$ cat src/rtl/wave_gen_if.sv
// wave_gen_if: control/config inputs and sample/status outputs of the waveform generator.
// Latency: none (signal bundle only). Backpressure: none; the sample stream is free-running.
// Modports: master drives enable/cfg_*, slave (wave_gen) drives wave_out and the status pulses.
interface wave_gen_if #(
  parameter int WIDTH  = 12,
  parameter int STEP_W = 8,
  parameter int DIV_W  = 16
);
  logic              enable;
  logic              cfg_load;
  logic [1:0]        cfg_mode;
  logic [STEP_W-1:0] cfg_step;
  logic [DIV_W-1:0]  cfg_div;
  logic [WIDTH-1:0]  cfg_lo;
  logic [WIDTH-1:0]  cfg_hi;
  logic [WIDTH-1:0]  wave_out;
  logic              sample_tick;
  logic              period_start;
  logic              dir_up;
  logic              cfg_pending;

  modport master (
    output enable, cfg_load, cfg_mode, cfg_step, cfg_div, cfg_lo, cfg_hi,
    input  wave_out, sample_tick, period_start, dir_up, cfg_pending
  );

  modport slave (
    input  enable, cfg_load, cfg_mode, cfg_step, cfg_div, cfg_lo, cfg_hi,
    output wave_out, sample_tick, period_start, dir_up, cfg_pending
  );
endinterface

$ cat src/rtl/wave_gen.sv
// wave_gen: multi-mode periodic waveform generator (triangle, saw up, square, saw down) for the DAC path.
// Latency: wave_out/sample_tick/period_start update 1 clk after the prescaler tick condition.
// Backpressure: none; enable=0 freezes prescaler and phase, new config is applied only at period starts.
// Ports: clk, rst (sync, active-high), bus (wave_gen_if.slave) carrying enable, cfg_* and the outputs.
module wave_gen #(
  parameter int WIDTH  = 12,
  parameter int STEP_W = 8,
  parameter int DIV_W  = 16
) (
  input  logic     clk,
  input  logic     rst,
  wave_gen_if.slave bus
);
  localparam int NW = WIDTH + 1;

  // Active configuration
  logic [1:0]        r_mode;
  logic [STEP_W-1:0] r_step;
  logic [DIV_W-1:0]  r_div;
  logic [WIDTH-1:0]  r_lo;
  logic [WIDTH-1:0]  r_hi;

  // Pending (shadow) configuration
  logic [1:0]        r_p_mode;
  logic [STEP_W-1:0] r_p_step;
  logic [DIV_W-1:0]  r_p_div;
  logic [WIDTH-1:0]  r_p_lo;
  logic [WIDTH-1:0]  r_p_hi;
  logic              r_pending;

  // Engine state and registered outputs. r_eng is the triangle/saw position;
  // it differs from r_wave only in square mode, where the output is hi/lo.
  logic [DIV_W-1:0]  r_cnt;
  logic [WIDTH-1:0]  r_eng;
  logic [WIDTH-1:0]  r_wave;
  logic              r_dir;
  logic              r_tick;
  logic              r_pstart;

  logic              w_tick;
  logic              w_degen;
  logic [NW-1:0]     w_step;
  logic [NW-1:0]     w_eng_x;
  logic [NW-1:0]     w_hi_x;
  logic [NW-1:0]     w_up;
  logic [NW-1:0]     w_dnlim;
  logic [WIDTH-1:0]  w_dn;
  logic [WIDTH-1:0]  w_eng_nxt;
  logic [WIDTH-1:0]  w_wave_nxt;
  logic              w_dir_nxt;
  logic              w_wrap;

  logic              w_p_degen;
  logic              w_p_down;
  logic [WIDTH-1:0]  w_s_eng;
  logic [WIDTH-1:0]  w_s_wave;
  logic              w_s_dir;
  logic              w_apply_idle;
  logic              w_apply;

  assign w_tick  = bus.enable && (r_cnt == r_div);
  assign w_degen = (r_lo >= r_hi);

  // All limit comparisons are done one bit wider so a step past hi never wraps.
  assign w_step  = (r_step == '0) ? NW'(1) : NW'(r_step);
  assign w_eng_x = {1'b0, r_eng};
  assign w_hi_x  = {1'b0, r_hi};
  assign w_up    = w_eng_x + w_step;
  assign w_dnlim = {1'b0, r_lo} + w_step;
  // Only used when r_eng >= lo+step, so it cannot underflow.
  assign w_dn    = r_eng - w_step[WIDTH-1:0];

  always_comb begin
    w_eng_nxt = r_eng;
    w_dir_nxt = r_dir;
    w_wrap    = 1'b0;
    if (w_degen) begin
      w_eng_nxt = r_lo;
      w_dir_nxt = 1'b1;
      w_wrap    = 1'b1;
    end else begin
      case (r_mode)
        2'd1: begin
          w_dir_nxt = 1'b1;
          if (w_up > w_hi_x) begin
            w_eng_nxt = r_lo;
            w_wrap    = 1'b1;
          end else begin
            w_eng_nxt = w_up[WIDTH-1:0];
          end
        end
        2'd3: begin
          w_dir_nxt = 1'b0;
          if (w_eng_x < w_dnlim) begin
            w_eng_nxt = r_hi;
            w_wrap    = 1'b1;
          end else begin
            w_eng_nxt = w_dn;
          end
        end
        default: begin
          // Triangle engine (modes 0 and 2). Both turnarounds clamp to the
          // limit, so each extreme appears for exactly one sample.
          if (r_dir) begin
            if (w_up >= w_hi_x) begin
              w_eng_nxt = r_hi;
              w_dir_nxt = 1'b0;
            end else begin
              w_eng_nxt = w_up[WIDTH-1:0];
            end
          end else begin
            if (w_eng_x <= w_dnlim) begin
              w_eng_nxt = r_lo;
              w_dir_nxt = 1'b1;
              w_wrap    = 1'b1;
            end else begin
              w_eng_nxt = w_dn;
            end
          end
        end
      endcase
    end
  end

  assign w_wave_nxt = ((r_mode == 2'd2) && !w_degen) ? (w_dir_nxt ? r_hi : r_lo) : w_eng_nxt;

  // Start point for the pending config. Square starts with the engine at lo
  // and rising, so its first output sample is hi.
  assign w_p_degen = (r_p_lo >= r_p_hi);
  assign w_p_down  = (r_p_mode == 2'd3) && !w_p_degen;
  assign w_s_eng   = w_p_down ? r_p_hi : r_p_lo;
  assign w_s_dir   = !w_p_down;
  assign w_s_wave  = ((r_p_mode == 2'd2) && !w_p_degen) ? r_p_hi : w_s_eng;

  assign w_apply_idle = !bus.enable && r_pending;
  assign w_apply      = (w_tick && w_wrap && r_pending) || w_apply_idle;

  always_ff @(posedge clk) begin
    if (rst) begin
      r_mode    <= 2'd0;
      r_step    <= STEP_W'(1);
      r_div     <= '0;
      r_lo      <= '0;
      r_hi      <= '1;
      r_p_mode  <= 2'd0;
      r_p_step  <= STEP_W'(1);
      r_p_div   <= '0;
      r_p_lo    <= '0;
      r_p_hi    <= '1;
      r_pending <= 1'b0;
      r_cnt     <= '0;
      r_eng     <= '0;
      r_wave    <= '0;
      r_dir     <= 1'b1;
      r_tick    <= 1'b0;
      r_pstart  <= 1'b0;
    end else begin
      r_tick   <= w_tick;
      r_pstart <= w_tick && w_wrap;

      if (bus.enable) begin
        r_cnt <= w_tick ? '0 : r_cnt + 1'b1;
      end
      if (w_apply_idle) begin
        r_cnt <= '0;
      end

      if (w_apply) begin
        r_mode <= r_p_mode;
        r_step <= r_p_step;
        r_div  <= r_p_div;
        r_lo   <= r_p_lo;
        r_hi   <= r_p_hi;
        r_eng  <= w_s_eng;
        r_dir  <= w_s_dir;
        r_wave <= w_s_wave;
      end else if (w_tick) begin
        r_eng  <= w_eng_nxt;
        r_dir  <= w_dir_nxt;
        r_wave <= w_wave_nxt;
      end

      // A load in the same cycle as an apply stays pending for the next one.
      if (bus.cfg_load) begin
        r_p_mode  <= bus.cfg_mode;
        r_p_step  <= bus.cfg_step;
        r_p_div   <= bus.cfg_div;
        r_p_lo    <= bus.cfg_lo;
        r_p_hi    <= bus.cfg_hi;
        r_pending <= 1'b1;
      end else if (w_apply) begin
        r_pending <= 1'b0;
      end
    end
  end

  assign bus.wave_out     = r_wave;
  assign bus.sample_tick  = r_tick;
  assign bus.period_start = r_pstart;
  assign bus.dir_up       = r_dir;
  assign bus.cfg_pending  = r_pending;
endmodule
$ cat src/flat_wrapper.sv
// flat-port wrapper written by rule: the top's interface ports become plain ports
module wave_gen_flat 
#(
  parameter int WIDTH  = 12,
  parameter int STEP_W = 8,
  parameter int DIV_W  = 16
)
  (clk, rst, bus_enable, bus_cfg_load, bus_cfg_mode, bus_cfg_step, bus_cfg_div, bus_cfg_lo, bus_cfg_hi, bus_wave_out, bus_sample_tick, bus_period_start, bus_dir_up, bus_cfg_pending);
  wave_gen_if #(.WIDTH(WIDTH), .STEP_W(STEP_W), .DIV_W(DIV_W)) bus_i ();
  input  logic clk;
  input  logic rst;
  input wire logic [$bits(bus_i.enable)-1:0] bus_enable;
  input wire logic [$bits(bus_i.cfg_load)-1:0] bus_cfg_load;
  input wire logic [$bits(bus_i.cfg_mode)-1:0] bus_cfg_mode;
  input wire logic [$bits(bus_i.cfg_step)-1:0] bus_cfg_step;
  input wire logic [$bits(bus_i.cfg_div)-1:0] bus_cfg_div;
  input wire logic [$bits(bus_i.cfg_lo)-1:0] bus_cfg_lo;
  input wire logic [$bits(bus_i.cfg_hi)-1:0] bus_cfg_hi;
  output wire logic [$bits(bus_i.wave_out)-1:0] bus_wave_out;
  output wire logic [$bits(bus_i.sample_tick)-1:0] bus_sample_tick;
  output wire logic [$bits(bus_i.period_start)-1:0] bus_period_start;
  output wire logic [$bits(bus_i.dir_up)-1:0] bus_dir_up;
  output wire logic [$bits(bus_i.cfg_pending)-1:0] bus_cfg_pending;
  assign bus_i.enable = bus_enable;
  assign bus_i.cfg_load = bus_cfg_load;
  assign bus_i.cfg_mode = bus_cfg_mode;
  assign bus_i.cfg_step = bus_cfg_step;
  assign bus_i.cfg_div = bus_cfg_div;
  assign bus_i.cfg_lo = bus_cfg_lo;
  assign bus_i.cfg_hi = bus_cfg_hi;
  assign bus_wave_out = bus_i.wave_out;
  assign bus_sample_tick = bus_i.sample_tick;
  assign bus_period_start = bus_i.period_start;
  assign bus_dir_up = bus_i.dir_up;
  assign bus_cfg_pending = bus_i.cfg_pending;
  wave_gen #(.WIDTH(WIDTH), .STEP_W(STEP_W), .DIV_W(DIV_W)) u_core (.clk(clk), .rst(rst), .bus(bus_i));
endmodule
$ cat config.mk
export PLATFORM = asap7
export DESIGN_NAME = wave_gen_flat
export DESIGN_NICKNAME = d
export VERILOG_FILES = /design/src/rtl/wave_gen_if.sv /design/src/rtl/wave_gen.sv /design/src/flat_wrapper.sv
export SDC_FILE = /design/constraint.sdc
export NUM_CORES = 1
export LEC_CHECK = 0
export ABC_AREA = 0
export ABC_CLOCK_PERIOD_IN_PS = 950
export BUFFER_PORTS_ARGS = -buffer_cell BUFx3_ASAP7_75t_R
export CAP_MARGIN = 15
export CORE_UTILIZATION = 50
export CORNER = TC
export CTS_BUF_LIST = BUFx4_ASAP7_75t_R BUFx8_ASAP7_75t_R
export CTS_CLUSTER_DIAMETER = 15
export DETAILED_ROUTE_END_ITERATION = 8
export PLACE_DENSITY = 0.7
export SYNTH_ARGS = -nofsm -noshare
export SYNTH_HDL_FRONTEND = slang
export SYNTH_SLANG_ARGS = --single-unit
$ cat constraint.sdc
# times in ps, capacitances in fF
create_clock -name clk -period 950 [get_ports clk]
set_clock_uncertainty 20 [all_clocks]
set_input_delay 190 -clock clk [delete_from_list [all_inputs] [get_ports clk]]
set_output_delay 190 -clock clk [all_outputs]
set_load 3 [all_outputs]
# Word level (Yosys, flattened, before mapping)
# Index checks and enable logic that the tools add are counted.
# op_classes
n_eq_ne,6
magnitude_cmp,6
n_mux,31
n_addsub,4
n_reduce_logical,16
# op_table
cell,n
$mux 12,14
$add 12x13->13,2
$ge 12x12->1,2
$pmux 12 s2,1
$add 16x1->16 const B,1
$eq 16x16->1,1
$mux 16,1
$ge 13x12->1,1
$gt 13x12->1,1
$le 12x13->1,1
$lt 12x13->1,1
$mux 1,12
$sub 12x12->12,1
$eq 2x2->1 const B,4
$logic_not 8->1,1
$mux 8,1
$logic_and 1x1->1,7
$logic_not 1->1,4
$pmux 1 s2,2
$reduce_bool 2->1,2
$eq 2x1->1 const B,1
$reduce_or 2->1,1
$logic_or 1x1->1,1
# totals
wordCells,80
out_inout_bits,16
inputBits,54
register_bits,144

# Depth between registers and ports, before layout
# Gate-level depths: netlist of the first run.
# logic_depth
ltp_word,13
mapped_depth,20
depth_no_buf,19

# Least setup slack after synthesis of the first run
# OpenSTA, ideal clock, no wires.
# synth_timing
path_type,reg-to-reg
start,register u_core.r_step[7]
end,register u_core.r_mode[1]
setup_time_ps,20.1
synth_period_minus_slack_ps,723.0
path_slack_ps,227.0
t_arrival_ps,682.9
t_required_ps,909.9
path_stages_with_launch,21
path_cell_list,DFFHQNx1 BUFx3 AND4x1 AO21x1 AND2x2 FAx1 MAJx2 MAJx2 AO22x1 XNOR2x2 XNOR2x2 AND3x1 AND5x2 AO211x2 AO31x2 AO211x2 NAND2x2 BUFx2 BUFx3 NAND2x1 OA211x2
# synth_between
elab_chain_cells,11
elab_cells_between_ends,16
classes_between,add/sub (2); order compare (3); mux (7); reduce/logical (4)
# synth_rtl
item,line,rtl
start: declaration,wave_gen.sv:18,logic [STEP_W-1:0] r_step;
start signal: assignment,wave_gen.sv:170,r_step <= r_p_step;
$logic_not 8->1,wave_gen.sv:65,assign w_step = (r_step == '0) ? NW'(1) : NW'(r_step);
$mux 8 *,wave_gen.sv:65,
$add 12x13->13,wave_gen.sv:69,"assign w_dnlim = {1'b0, r_lo} + w_step;"
$le 12x13->1,wave_gen.sv:112,if (w_eng_x <= w_dnlim) begin
$mux 1,wave_gen.sv:112,
$mux 1,wave_gen.sv:104,if (r_dir) begin
$pmux 1 s2 *,wave_gen.sv:82,case (r_mode)
$mux 1 *,wave_gen.sv:77,if (w_degen) begin
$logic_and 1x1->1 * (2 in a row),wave_gen.sv:136,assign w_apply = (w_tick && w_wrap && r_pending) || w_apply_idle;
$logic_or 1x1->1 *,wave_gen.sv:136,
end signal: assignment,wave_gen.sv:169,r_mode <= r_p_mode;
end: declaration,wave_gen.sv:17,logic [1:0] r_mode;
# Mark *: on every way between the ends. The rest lies on a longest branch, timed or not.
# A chain may end at the register's enable or synchronous reset.

# Worst setup path in the final report of the first run
# layout_timing
start,register u_core.r_step[4]
end,register u_core.r_wave[9] (netlist: u_core.bus.wave_out[9])
# layout_between
elab_chain_cells,12
elab_cells_between_ends,34
classes_between,add/sub (3); order compare (4); mux (22); reduce/logical (5)
# layout_rtl
item,line,rtl
$logic_not 8->1,wave_gen.sv:65,
$mux 8 *,wave_gen.sv:65,
$add 12x13->13 (on tied branches),"wave_gen.sv:69, wave_gen.sv:68",
$le 12x13->1 or $ge 13x12->1 (tied branches),"wave_gen.sv:112, wave_gen.sv:105",
$mux 1 (on tied branches),"wave_gen.sv:112, wave_gen.sv:105",
$mux 1,wave_gen.sv:104,
$pmux 1 s2,wave_gen.sv:82,
$mux 1,wave_gen.sv:77,
$mux 12 or $logic_and 1x1->1 (tied branches) (2 in a row),"wave_gen.sv:125, wave_gen.sv:136",
$mux 12 or $logic_or 1x1->1 (tied branches),"wave_gen.sv:177, wave_gen.sv:136",
$mux 12 or $reduce_bool 2->1 (tied branches),--,
end signal: assignment,wave_gen.sv:176,r_wave <= w_s_wave;
end signal: assignment,wave_gen.sv:180,r_wave <= w_wave_nxt;
end: declaration,wave_gen.sv:35,logic [WIDTH-1:0] r_wave;
# Mark *: on every way between the ends. The rest lies on a longest branch, timed or not. The select of a mux whose other input is x is not followed.

==> flow_metrics.env, run 1 <==
export IMPL_start_util=0.5077
export IMPL_num_vias=11980
export IMPL_final_cells=1440
export IMPL_port_buffers=69
export IMPL_synth_area_sq_um=158.3
export IMPL_clk_pin_slew_ps=18
export IMPL_ys_types=45
export IMPL_die_h_microns=19.79
export IMPL_critPathArrivalTime_ps=872
export IMPL_hold_class="register to register"
export IMPL_hpwl_microns=2829
export IMPL_critPathLaunch="u_core.r_step[4]$_SDFFE_PP0P_"
export IMPL_status="finished, final reports clean"
export IMPL_path_cells="AND4x1 > AO21x1 > AND2x2 > FAx1 > OA22x2 > AO221x1 > AO22x1 > XNOR2x2 > XOR2x2 > OA211x2 > OA221x2 > AO211x2 > AO31x2 > AO211x2 > NAND2x2 > OAI21x1 > OR2x2 > AOI221x1"
export IMPL_crit_slowest_cell="DFFHQNx1"
export IMPL_root_buffer="BUFx4"
export IMPL_layout_setup_ws_ps=116.2
export IMPL_critPathTopFamily="compound AO/OA/AOI/OAI gates"
export IMPL_path_class="register to register"
export IMPL_clock_sinks=144
export IMPL_finalSetupViolations=0
export IMPL_ir_drop_mv=1.107
export IMPL_vias_per_cell=8.316
export IMPL_route_detailed_drc=0
export IMPL_place_gp_congestion=0.5914
export IMPL_finalWirelength_microns=3714
export IMPL_hold_viol=0
export IMPL_clkLatencyLatePin_ps=81
export IMPL_final_max_slew_viol_count=0
export IMPL_crit_top_cell="AO211x2"
export IMPL_final_fill_count=1651
export IMPL_placed_area_sq_um=161.4
export IMPL_dieArea_sq_um=391.8
export IMPL_grt_pass1_vias=10450
export IMPL_maxCapViolations=0
export IMPL_max_stage_delay_ps=94
export IMPL_critPathCapture="u_core.bus.wave_out[9]$_SDFFE_PP0P_"
export IMPL_num_rows=65
export IMPL_max_clock_freq_ghz=1.199
export IMPL_r2r_start="u_core.r_step[4]$_SDFFE_PP0P_"
export IMPL_first_iter_violations=336
export IMPL_power_density_nw_per_um2=3899
export IMPL_final_cell_mix="DFFHQNx1, AO21x1, NAND2x1"
export IMPL_crit_fanout=35
export IMPL_cts_buffers=17
export IMPL_r2r_slack_ps=116
export IMPL_core_area_sq_um=311.8
export IMPL_wl_m2_microns=1469
export IMPL_cts_tree="built"
export IMPL_dr_wl_m4_microns=386
export IMPL_grt_usage=0.1148
export IMPL_num_io_pins=70
export IMPL_h_tree_depth=4
export IMPL_cts_setup_buffers=0
export IMPL_post_cts_resized=0
export IMPL_grt_pass1_wl_microns=5639
export IMPL_rr_worst_depth=18
export IMPL_path_buf_inv=0
export IMPL_drtAntennaViolNets=0
export IMPL_diodes=0
export IMPL_maxSlewHeadroom=0.1818
export IMPL_cp_start_kind="register"
export IMPL_rsz0062_at_grt="no"
export IMPL_ys_ff_latch=144
export IMPL_avgRoutedWirePerCell_microns=2.579
export IMPL_drive_above_1_share=0.4153
export IMPL_first_pass_iters=4
export IMPL_grt_start_max_net_pins=78
export IMPL_tightest_slew_ps=261.8
export IMPL_synthCells=1302
export IMPL_clockBufferDepth=2
export IMPL_hold_buffers=0
export IMPL_yosysWarnings=1
export IMPL_area_growth_pct=4.715
export IMPL_dp_cells=1408
export IMPL_cp_depth=18
export IMPL_r2r_end="u_core.bus.wave_out[9]$_SDFFE_PP0P_"
export IMPL_design_area_sq_um=165.8
export IMPL_synth_main_ff_cell="DFFHQNx1"
export IMPL_min_period_over_period=0.8777
export IMPL_worstPathRequired_ps=989
export IMPL_period_minus_slack_ps=833.8
export IMPL_nets=1359
export IMPL_critPathCaptureType="register"
export IMPL_syn_num_nets=1364
export IMPL_finalSetupTns_ps=0
export IMPL_route_m3_wl_microns=1778
export IMPL_pre_cts_ws_ps=137.3
export IMPL_syn_area_per_cell_sq_um=0.1216
export IMPL_final_common_cell="DFFHQNx1"
export IMPL_die_w_microns=19.79
export IMPL_ys_seq_area_frac=0.2652
export IMPL_grt_overflow=0
export IMPL_cellLeakagePower_nw=152.8
export IMPL_async_reset_ff_frac=0
==> power breakdown <==
group	leakage, nW	total [mW]	switching [mW]	internal [mW]
sequential	32.0	0.226	0.0260	0.200
combinational	115	0.275	0.134	0.141
clock	5.69	0.145	0.0680	0.0767
==> per-stage QoR <==
stage / util / power (mW) / hold WS, ps
detailed placement: 0.5177 / 0.5039 / 40.51
floorplan: - / 0.4678 / 38.72
CTS: 0.5317 / 0.6453 / 41.97
finish: 0.5317 / 0.6464 / 41.78
global placement: 0.5177 / 0.5036 / 41.55
global route: 0.5317 / 0.6646 / 43.61
==> cell families (layout without fill, tap and decap cells) <==
group,count (synthesis),after routing,synth area share
adder cells (fa/ha/maj),30,30,0.02855
buffers and inverters,220,228,0.08197
flip-flops,144,144,0.2652
XOR/XNOR,75,75,0.07644
AND/OR/NAND/NOR,403,403,0.2302
AO/OA/AOI/OAI,430,430,0.3176
==> routing by layer <==
metal	up-vias	global-route usage	part of all wire
M1	4546	-	-
M2	6626	0.2763	0.40
M3	740	0.2259	0.48
M4	63	0.03485	0.10
M5	0	0.02077	0.021
M6	0	0	0
M7	-	0	0
==> worst register-to-register path: cells and delay by family (launching register included) <==
kind	cells	stage delay, ps
flops	1	94
fa+ha+maj	1	34
xor+xnor	2	65
compound gates	11	407
simple gates	4	192
==> synthesized netlist by cell type (7+ instances only) <==
cell	instances	area, sq um
INVx1	115	5.030
OR3x1	39	3.412
BUFx3	12	1.050
NOR2x1	13	1.137
OA21x2	45	4.593
OR4x1	22	2.245
FAx1	8	1.633
OA22x2	26	3.791
AOI211x1	17	2.974
NAND2x1	129	11.28
AO21x1	136	11.90
AO22x1	9	1.181
OR2x2	49	4.287
XNOR2x2	40	6.415
AOI21x1	11	1.283
OAI21x1	17	1.983
AND3x1	45	3.937
BUFx2	91	6.634
DFFHQNx1	144	41.99
AND2x2	86	7.523
OAI22x1	7	1.021
MAJx2	22	2.887
AOI221x1	13	2.654
XOR2x2	30	4.811
AOI22x1	7	1.021
AO221x1	11	1.604
OA211x2	117	13.65
==> how the worst min path moves through the flow <==
| stage | startpoint | endpoint | slack, ps | cells past startpoint |
|---|---|---|---|---|
| after global placement | u_core.bus.wave_out[0]$_SDFFE_PP0P_ | u_core.bus.wave_out[0]$_SDFFE_PP0P_ | 42 | 1 |
| after global routing | u_core.bus.wave_out[0]$_SDFFE_PP0P_ | u_core.bus.wave_out[0]$_SDFFE_PP0P_ | 44 | 1 |
| after CTS | u_core.bus.wave_out[0]$_SDFFE_PP0P_ | u_core.bus.wave_out[0]$_SDFFE_PP0P_ | 42 | 1 |
| after floorplan | u_core.bus.wave_out[0]$_SDFFE_PP0P_ | u_core.bus.wave_out[0]$_SDFFE_PP0P_ | 39 | 1 |
| after detailed placement | u_core.bus.wave_out[0]$_SDFFE_PP0P_ | u_core.bus.wave_out[0]$_SDFFE_PP0P_ | 41 | 1 |
| final | u_core.bus.wave_out[1]$_SDFFE_PP0P_ | u_core.bus.wave_out[1]$_SDFFE_PP0P_ | 42 | 1 |
==> registers in the layout (all words and copies together), names as in the netlist <==
signal and flops:
u_core.r_p_lo 12, u_core.r_cnt 16, u_core.r_p_mode 2, u_core.r_hi 12
u_core.bus.period_start 1, u_core.r_p_div 16, u_core.r_div 16, u_core.r_mode 2
u_core.r_lo 12, u_core.bus.sample_tick 1, u_core.r_eng 12, u_core.bus.cfg_pending 1
u_core.r_p_step 8, u_core.bus.wave_out 12, u_core.bus.dir_up 1, u_core.r_step 8
u_core.r_p_hi 12
==> cell type report <==
| class | instances | area, sq um | share of cell area |
|---|---|---|---|
| Sequential cell | 144 | 41.99 | 0.2533 |
| Multi-Input combinational cell | 938 | 103.3 | 0.6234 |
| Clock inverter | 9 | 0.7144 | 0.004310 |
| Tap cell | 130 | 3.791 | 0.02287 |
| Timing Repair Buffer | 81 | 7.203 | 0.04345 |
| Inverter | 115 | 5.074 | 0.03061 |
| Clock buffer | 23 | 3.660 | 0.02208 |
No activity file was read; power rests on OpenSTA's default activity.
==> run 2: changes to the inputs <==
- PLACE_DENSITY: 0.7 -> 0.8
==> run 2 against run 1 <==
- critical path depth is 1 higher
- cell area is 0.19% lower
- routed wire length fell by 3.9%
- global-route usage is 0.47 points lower
- count of clock-buffer cells in the layout down 3
- total power down 1.1%
- sequential cell count is the same
- first-iteration DRC count is 18% higher
- critical path type unchanged
- highest routed layer unchanged
==> flow_metrics.env, run 2 (synthesized netlist as in run 1, its figures left out) <==
export IMPL_status="finished, final reports clean"
export IMPL_period_minus_slack_ps=859.4
export IMPL_clockBufferDepth=2
export IMPL_hold_class="register to register"
export IMPL_finalWirelength_microns=3570
export IMPL_cts_setup_buffers=0
export IMPL_start_util=0.5077
export IMPL_max_stage_delay_ps=92
export IMPL_drtAntennaViolNets=0
export IMPL_hold_buffers=0
export IMPL_cts_buffers=17
export IMPL_h_tree_depth=4
export IMPL_critPathArrivalTime_ps=906
export IMPL_num_rows=65
export IMPL_clk_pin_slew_ps=18
export IMPL_worstPathRequired_ps=997
export IMPL_placed_area_sq_um=161.4
export IMPL_cts_tree="built"
export IMPL_reg_top3="u_core.r_cnt: 16 flops, u_core.r_div: 16 flops, u_core.r_p_div: 16 flops"
export IMPL_clock_sinks=144
export IMPL_final_cell_mix="DFFHQNx1, AO21x1, NAND2x1"
export IMPL_cp_start_kind="register"
export IMPL_finalSetupViolations=0
export IMPL_grt_busiest_layer="M2"
export IMPL_ir_drop_mv=1.232
export IMPL_port_buffers=69
export IMPL_first_pass_iters=5
export IMPL_max_clock_freq_ghz=1.164
export IMPL_hold_depth=1
export IMPL_dp_cells=1408
export IMPL_die_w_microns=19.79
export IMPL_intPower_mw=0.4115
export IMPL_combPwrFrac=0.430
export IMPL_avgRoutedWirePerCell_microns=2.483
export IMPL_path_cells="AND4x1 > AO21x1 > AND2x2 > FAx1 > MAJx2 > MAJx2 > AO22x1 > XNOR2x2 > XNOR2x2 > AND3x1 > AND5x2 > AO211x2 > AO31x2 > AO211x2 > BUFx3 > AND2x2 > BUFx6f > OA211x2 > AOI211x1"
export IMPL_maxCapViolations=0
export IMPL_finalSetupTns_ps=0
export IMPL_final_common_cell="DFFHQNx1"
export IMPL_place_gp_congestion=0.6269
export IMPL_diodes=0
export IMPL_crit_slowest_cell="DFFHQNx1"
export IMPL_nets=1359
export IMPL_maxSlewHeadroom=0.2384
export IMPL_area_growth_pct=4.522
export IMPL_final_max_slew_viol_count=0
export IMPL_grt_pass1_vias=10670
export IMPL_post_route_util=0.5307
export IMPL_rsz0062_at_grt="no"
export IMPL_crit_fanout=39
export IMPL_drive_above_1_share=0.4144
export IMPL_m3_usage=0.2118
export IMPL_num_io_pins=70
export IMPL_grtUsagem2=0.2579
export IMPL_grt_overflow=0
export IMPL_path_class="register to register"
export IMPL_final_cells=1438
export IMPL_design_area_sq_um=165.5
export IMPL_min_period_over_period=0.9047
export IMPL_cellLeakagePower_nw=152.4
export IMPL_critPathCaptureType="register"
export IMPL_switching_share=0.3560
export IMPL_pwr_share_clk=0.217
export IMPL_route_detailed_drc=0
export IMPL_dieArea_sq_um=391.8
export IMPL_power_density_nw_per_um2=3863
export IMPL_vias_per_cell=8.384
export IMPL_p_seq_frac=0.353
export IMPL_post_cts_resized=0
export IMPL_clkLatencyLatePin_ps=80
export IMPL_rr_worst_depth=19
export IMPL_hold_viol=0
export IMPL_die_h_microns=19.79
export IMPL_power_switching_mw=0.2276
export IMPL_tightest_slew_ps=243.7
export IMPL_hpwl_microns=2715
export IMPL_grt_m4_usage=0.03224
export IMPL_core_area_sq_um=311.8
export IMPL_grt_usage=0.1101
export IMPL_root_buffer="BUFx4"
export IMPL_grt_pass1_wl_microns=5498
export IMPL_grt_start_max_net_pins=78
export IMPL_num_vias=12060
export IMPL_first_iter_violations=398
==> run 2: worst paths after layout <==
path / slack (ps) / end / from
worst max-delay path: 91 / u_core.r_eng[0]$_SDFFE_PP0P_ / u_core.r_step[4]$_SDFFE_PP0P_
worst max register to register: 91 / u_core.r_eng[0]$_SDFFE_PP0P_ / u_core.r_step[4]$_SDFFE_PP0P_
worst min-delay path: 42 / u_core.bus.wave_out[2]$_SDFFE_PP0P_ / u_core.bus.wave_out[2]$_SDFFE_PP0P_
worst min register to register: 42 / u_core.bus.wave_out[2]$_SDFFE_PP0P_ / u_core.bus.wave_out[2]$_SDFFE_PP0P_
==> run 2: power groups by stage <==
stage / sequential [mW] / clock (mW) / combinational [mW]
floorplan: 0.218 / 0 / 0.250
global placement: 0.231 / 0 / 0.270
detailed placement: 0.231 / 0 / 0.271
CTS: 0.226 / 0.139 / 0.273
global route: 0.227 / 0.145 / 0.285
finish: 0.226 / 0.138 / 0.275
==> run 2: layer usage <==
metal,wire length [microns],part of all wire,vias up
M6,0,0,0
M4,453,0.13,112
M3,1686,0.47,953
M1,-,-,4545
M7,0,0,-
M2,1278,0.36,6446
M5,152,0.043,0
==> run 2: through the flow <==
step | setup slack, ps | total power, mW | hold slack [ps]
6_report | 90.57 | 0.6392 | 41.58
3_3_place_gp | 123.8 | 0.5012 | 41.88
4_1_cts | 102.1 | 0.6375 | 41.91
3_5_place_dp | 112.1 | 0.5027 | 40.88
2_1_floorplan | 227.0 | 0.4678 | 38.72
5_1_grt | 70.51 | 0.6572 | 42.61
==> run 2: cell type report <==
type | count | area (sq um)
Fill cell | 1532 | 146.3
Multi-Input combinational cell | 938 | 103.3
Sequential cell | 144 | 41.99
Timing Repair Buffer | 81 | 7.203
Inverter | 115 | 5.074
Tap cell | 130 | 3.791
Clock buffer | 20 | 3.281
Clock inverter | 10 | 0.7873
==> run 2: critical path, delay by kind of cell (launching register included) <==
kind	cells	cell delay, ps
AOI/OAI and AO/OA	7	240
and+or+nand+nor	5	211
adders and majority gates	3	106
DFF	1	92
buffers and inverters	2	83
xor gates and xnor gates	2	67
==> run 3: changes to the inputs <==
==> constraint.sdc (replaced) <==
# times in ps, capacitances in fF
create_clock -name clk -period 950 [get_ports clk]
set_clock_uncertainty 20 [all_clocks]
set_input_delay 47.5 -clock clk [delete_from_list [all_inputs] [get_ports clk]]
set_output_delay 47.5 -clock clk [all_outputs]
set_load 3 [all_outputs]
==> run 3 against run 2 <==
- fmax up 0.16%
- largest power group unchanged
- final cell count up 7.2%
- critical endpoint is now u_core.r_eng[1]$_SDFFE_PP0P_
- die area unchanged
- total power is 2.2% higher
- register-to-register slack is essentially flat
- via count rose by 4.1%
- combinational power grew 3%
==> flow_metrics.env, run 3 (synthesized netlist as in run 1, its figures left out) <==
export IMPL_status="finished, final reports clean"
export IMPL_clock_sinks=144
export IMPL_grt_pass1_wl_microns=5722
export IMPL_cts_tree="built"
export IMPL_finalSetupTns_ps=0
export IMPL_h_tree_depth=4
export IMPL_reg_top3="u_core.r_cnt: 16 flops, u_core.r_div: 16 flops, u_core.r_p_div: 16 flops"
export IMPL_hpwl_microns=2737
export IMPL_dieArea_sq_um=391.8
export IMPL_grt_overflow=0
export IMPL_ir_drop_mv=1.282
export IMPL_area_growth_pct=9.495
export IMPL_layout_setup_ws_ps=91.91
export IMPL_final_cell_mix="DFFHQNx1, AO21x1, NAND2x1"
export IMPL_port_buffers=69
export IMPL_hold_depth=2
export IMPL_path_class="register to register"
export IMPL_vias_per_cell=8.147
export IMPL_grt_start_max_net_pins=78
export IMPL_drtAntennaViolNets=0
export IMPL_p_total_mw=0.6535
export IMPL_num_rows=65
export IMPL_cts_setup_buffers=0
export IMPL_clkLatencyLatePin_ps=85
export IMPL_die_h_microns=19.79
export IMPL_placed_area_sq_um=161.3
export IMPL_grt_m4_usage=0.03144
export IMPL_first_pass_iters=5
export IMPL_tightest_slew_ps=237.7
export IMPL_nets=1460
export IMPL_min_period_over_period=0.9033
export IMPL_finalWirelength_microns=3708
export IMPL_cp_start_kind="register"
export IMPL_hold_viol=0
export IMPL_regArea_sq_um=41.99
export IMPL_dp_cells=1407
export IMPL_clk_pin_slew_ps=20
export IMPL_num_vias=12560
export IMPL_worstPathRequired_ps=997
export IMPL_period_minus_slack_ps=858.1
export IMPL_drive_above_1_share=0.4571
export IMPL_die_w_microns=19.79
export IMPL_route_detailed_drc=0
export IMPL_place_gp_congestion=0.6263
export IMPL_design_area_sq_um=173.3
export IMPL_start_util=0.5077
export IMPL_final_common_cell="DFFHQNx1"
export IMPL_final_cells=1541
export IMPL_grtUsagem2=0.2653
export IMPL_rr_worst_depth=19
export IMPL_root_buffer="BUFx4"
export IMPL_power_density_nw_per_um2=3770
export IMPL_grt_usage=0.1145
export IMPL_cellLeakagePower_nw=159.8
export IMPL_clockBufferDepth=2
export IMPL_rsz0062_at_grt="no"
export IMPL_maxCapViolations=0
export IMPL_first_iter_violations=372
export IMPL_critPathArrivalTime_ps=905
export IMPL_whs_ps=3.748
export IMPL_num_io_pins=70
export IMPL_hold_class="input pin to register"
export IMPL_final_max_slew_viol_count=0
export IMPL_final_fill_count=1525
export IMPL_post_route_util=0.5560
export IMPL_pre_cts_ws_ps=109.4
export IMPL_core_area_sq_um=311.8
export IMPL_m3_usage=0.2324
export IMPL_grt_pass1_vias=11160
export IMPL_diodes=0
export IMPL_critPathCaptureType="register"
export IMPL_maxSlewHeadroom=0.2572
export IMPL_finalSetupViolations=0
export IMPL_multiInputGateArea_sq_um=103.3
export IMPL_grt_busiest_layer="M2"
export IMPL_cts_buffers=17
export IMPL_avgRoutedWirePerCell_microns=2.406
export IMPL_max_clock_freq_ghz=1.165
export IMPL_crit_fanout=39
[run 3: cell types whose count changed in the layout (fill, tap and decap cells not counted), sizes merged]
cell,previous run,this run
INV,125,129
CKINVDC,0,1
BUF,101,199
[run 3: layout make-up]
| class | count | share of cell area |
|---|---|---|
| multi-input combinational | 938 | 0.5962 |
| clock inverter | 15 | 0.009000 |
| clock buffer | 17 | 0.01674 |
| timing repair buffer | 182 | 0.08470 |
| inverter | 115 | 0.02927 |
| tap | 130 | 0.02187 |
| sequential | 144 | 0.2422 |
[run 3: timing repair]
action	in CTS	in global routing
endpoints found under the hold margin	52	7
hold buffers	94	7
resized for setup	0	0
[run 3: per-layer routing]
| metal | share of wire | vias up | wire length, microns |
|---|---|---|---|
| M2 | 0.36 | 6805 | 1338 |
| M7 | 0 | - | 0 |
| M1 | - | 4752 | - |
| M3 | 0.49 | 889 | 1822 |
| M4 | 0.12 | 109 | 441 |
| M5 | 0.028 | 0 | 105 |
| M6 | 0 | 0 | 0 |
[run 3: worst paths after layout]
| kind | start | slack, ps | to |
|---|---|---|---|
| setup / recovery | u_core.r_step[4]$_SDFFE_PP0P_ | 92 | u_core.r_eng[1]$_SDFFE_PP0P_ |
| hold / removal | rst | 4 | u_core.r_eng[3]$_SDFFE_PP0P_ |
| setup reg to reg | u_core.r_step[4]$_SDFFE_PP0P_ | 92 | u_core.r_eng[1]$_SDFFE_PP0P_ |
| hold reg to reg | u_core.bus.wave_out[11]$_SDFFE_PP0P_ | 41 | u_core.bus.wave_out[11]$_SDFFE_PP0P_ |
[run 3: critical path, stage by stage (launching register included)]
cell      delay, ps
DFFHQNx1         95
AND4x1           52
AO21x1           34
AND2x2           32
FAx1             35
MAJx2            41
MAJx2            30
AO22x1           29
XNOR2x2          35
XNOR2x2          32
AND3x1           27
AND5x2           47
AO211x2          56
AO31x2           34
AO211x2          31
BUFx3            39
AND2x2           54
BUFx6f           47
OA211x2          42
AOI211x1         11
[run 3: report_power, final]
part | switching (mW) | leakage, nW | internal, mW
Clock | 0.0774 | 5.54 | 0.0665
Combinational | 0.137 | 122 | 0.147
Sequential | 0.0256 | 32.0 | 0.200
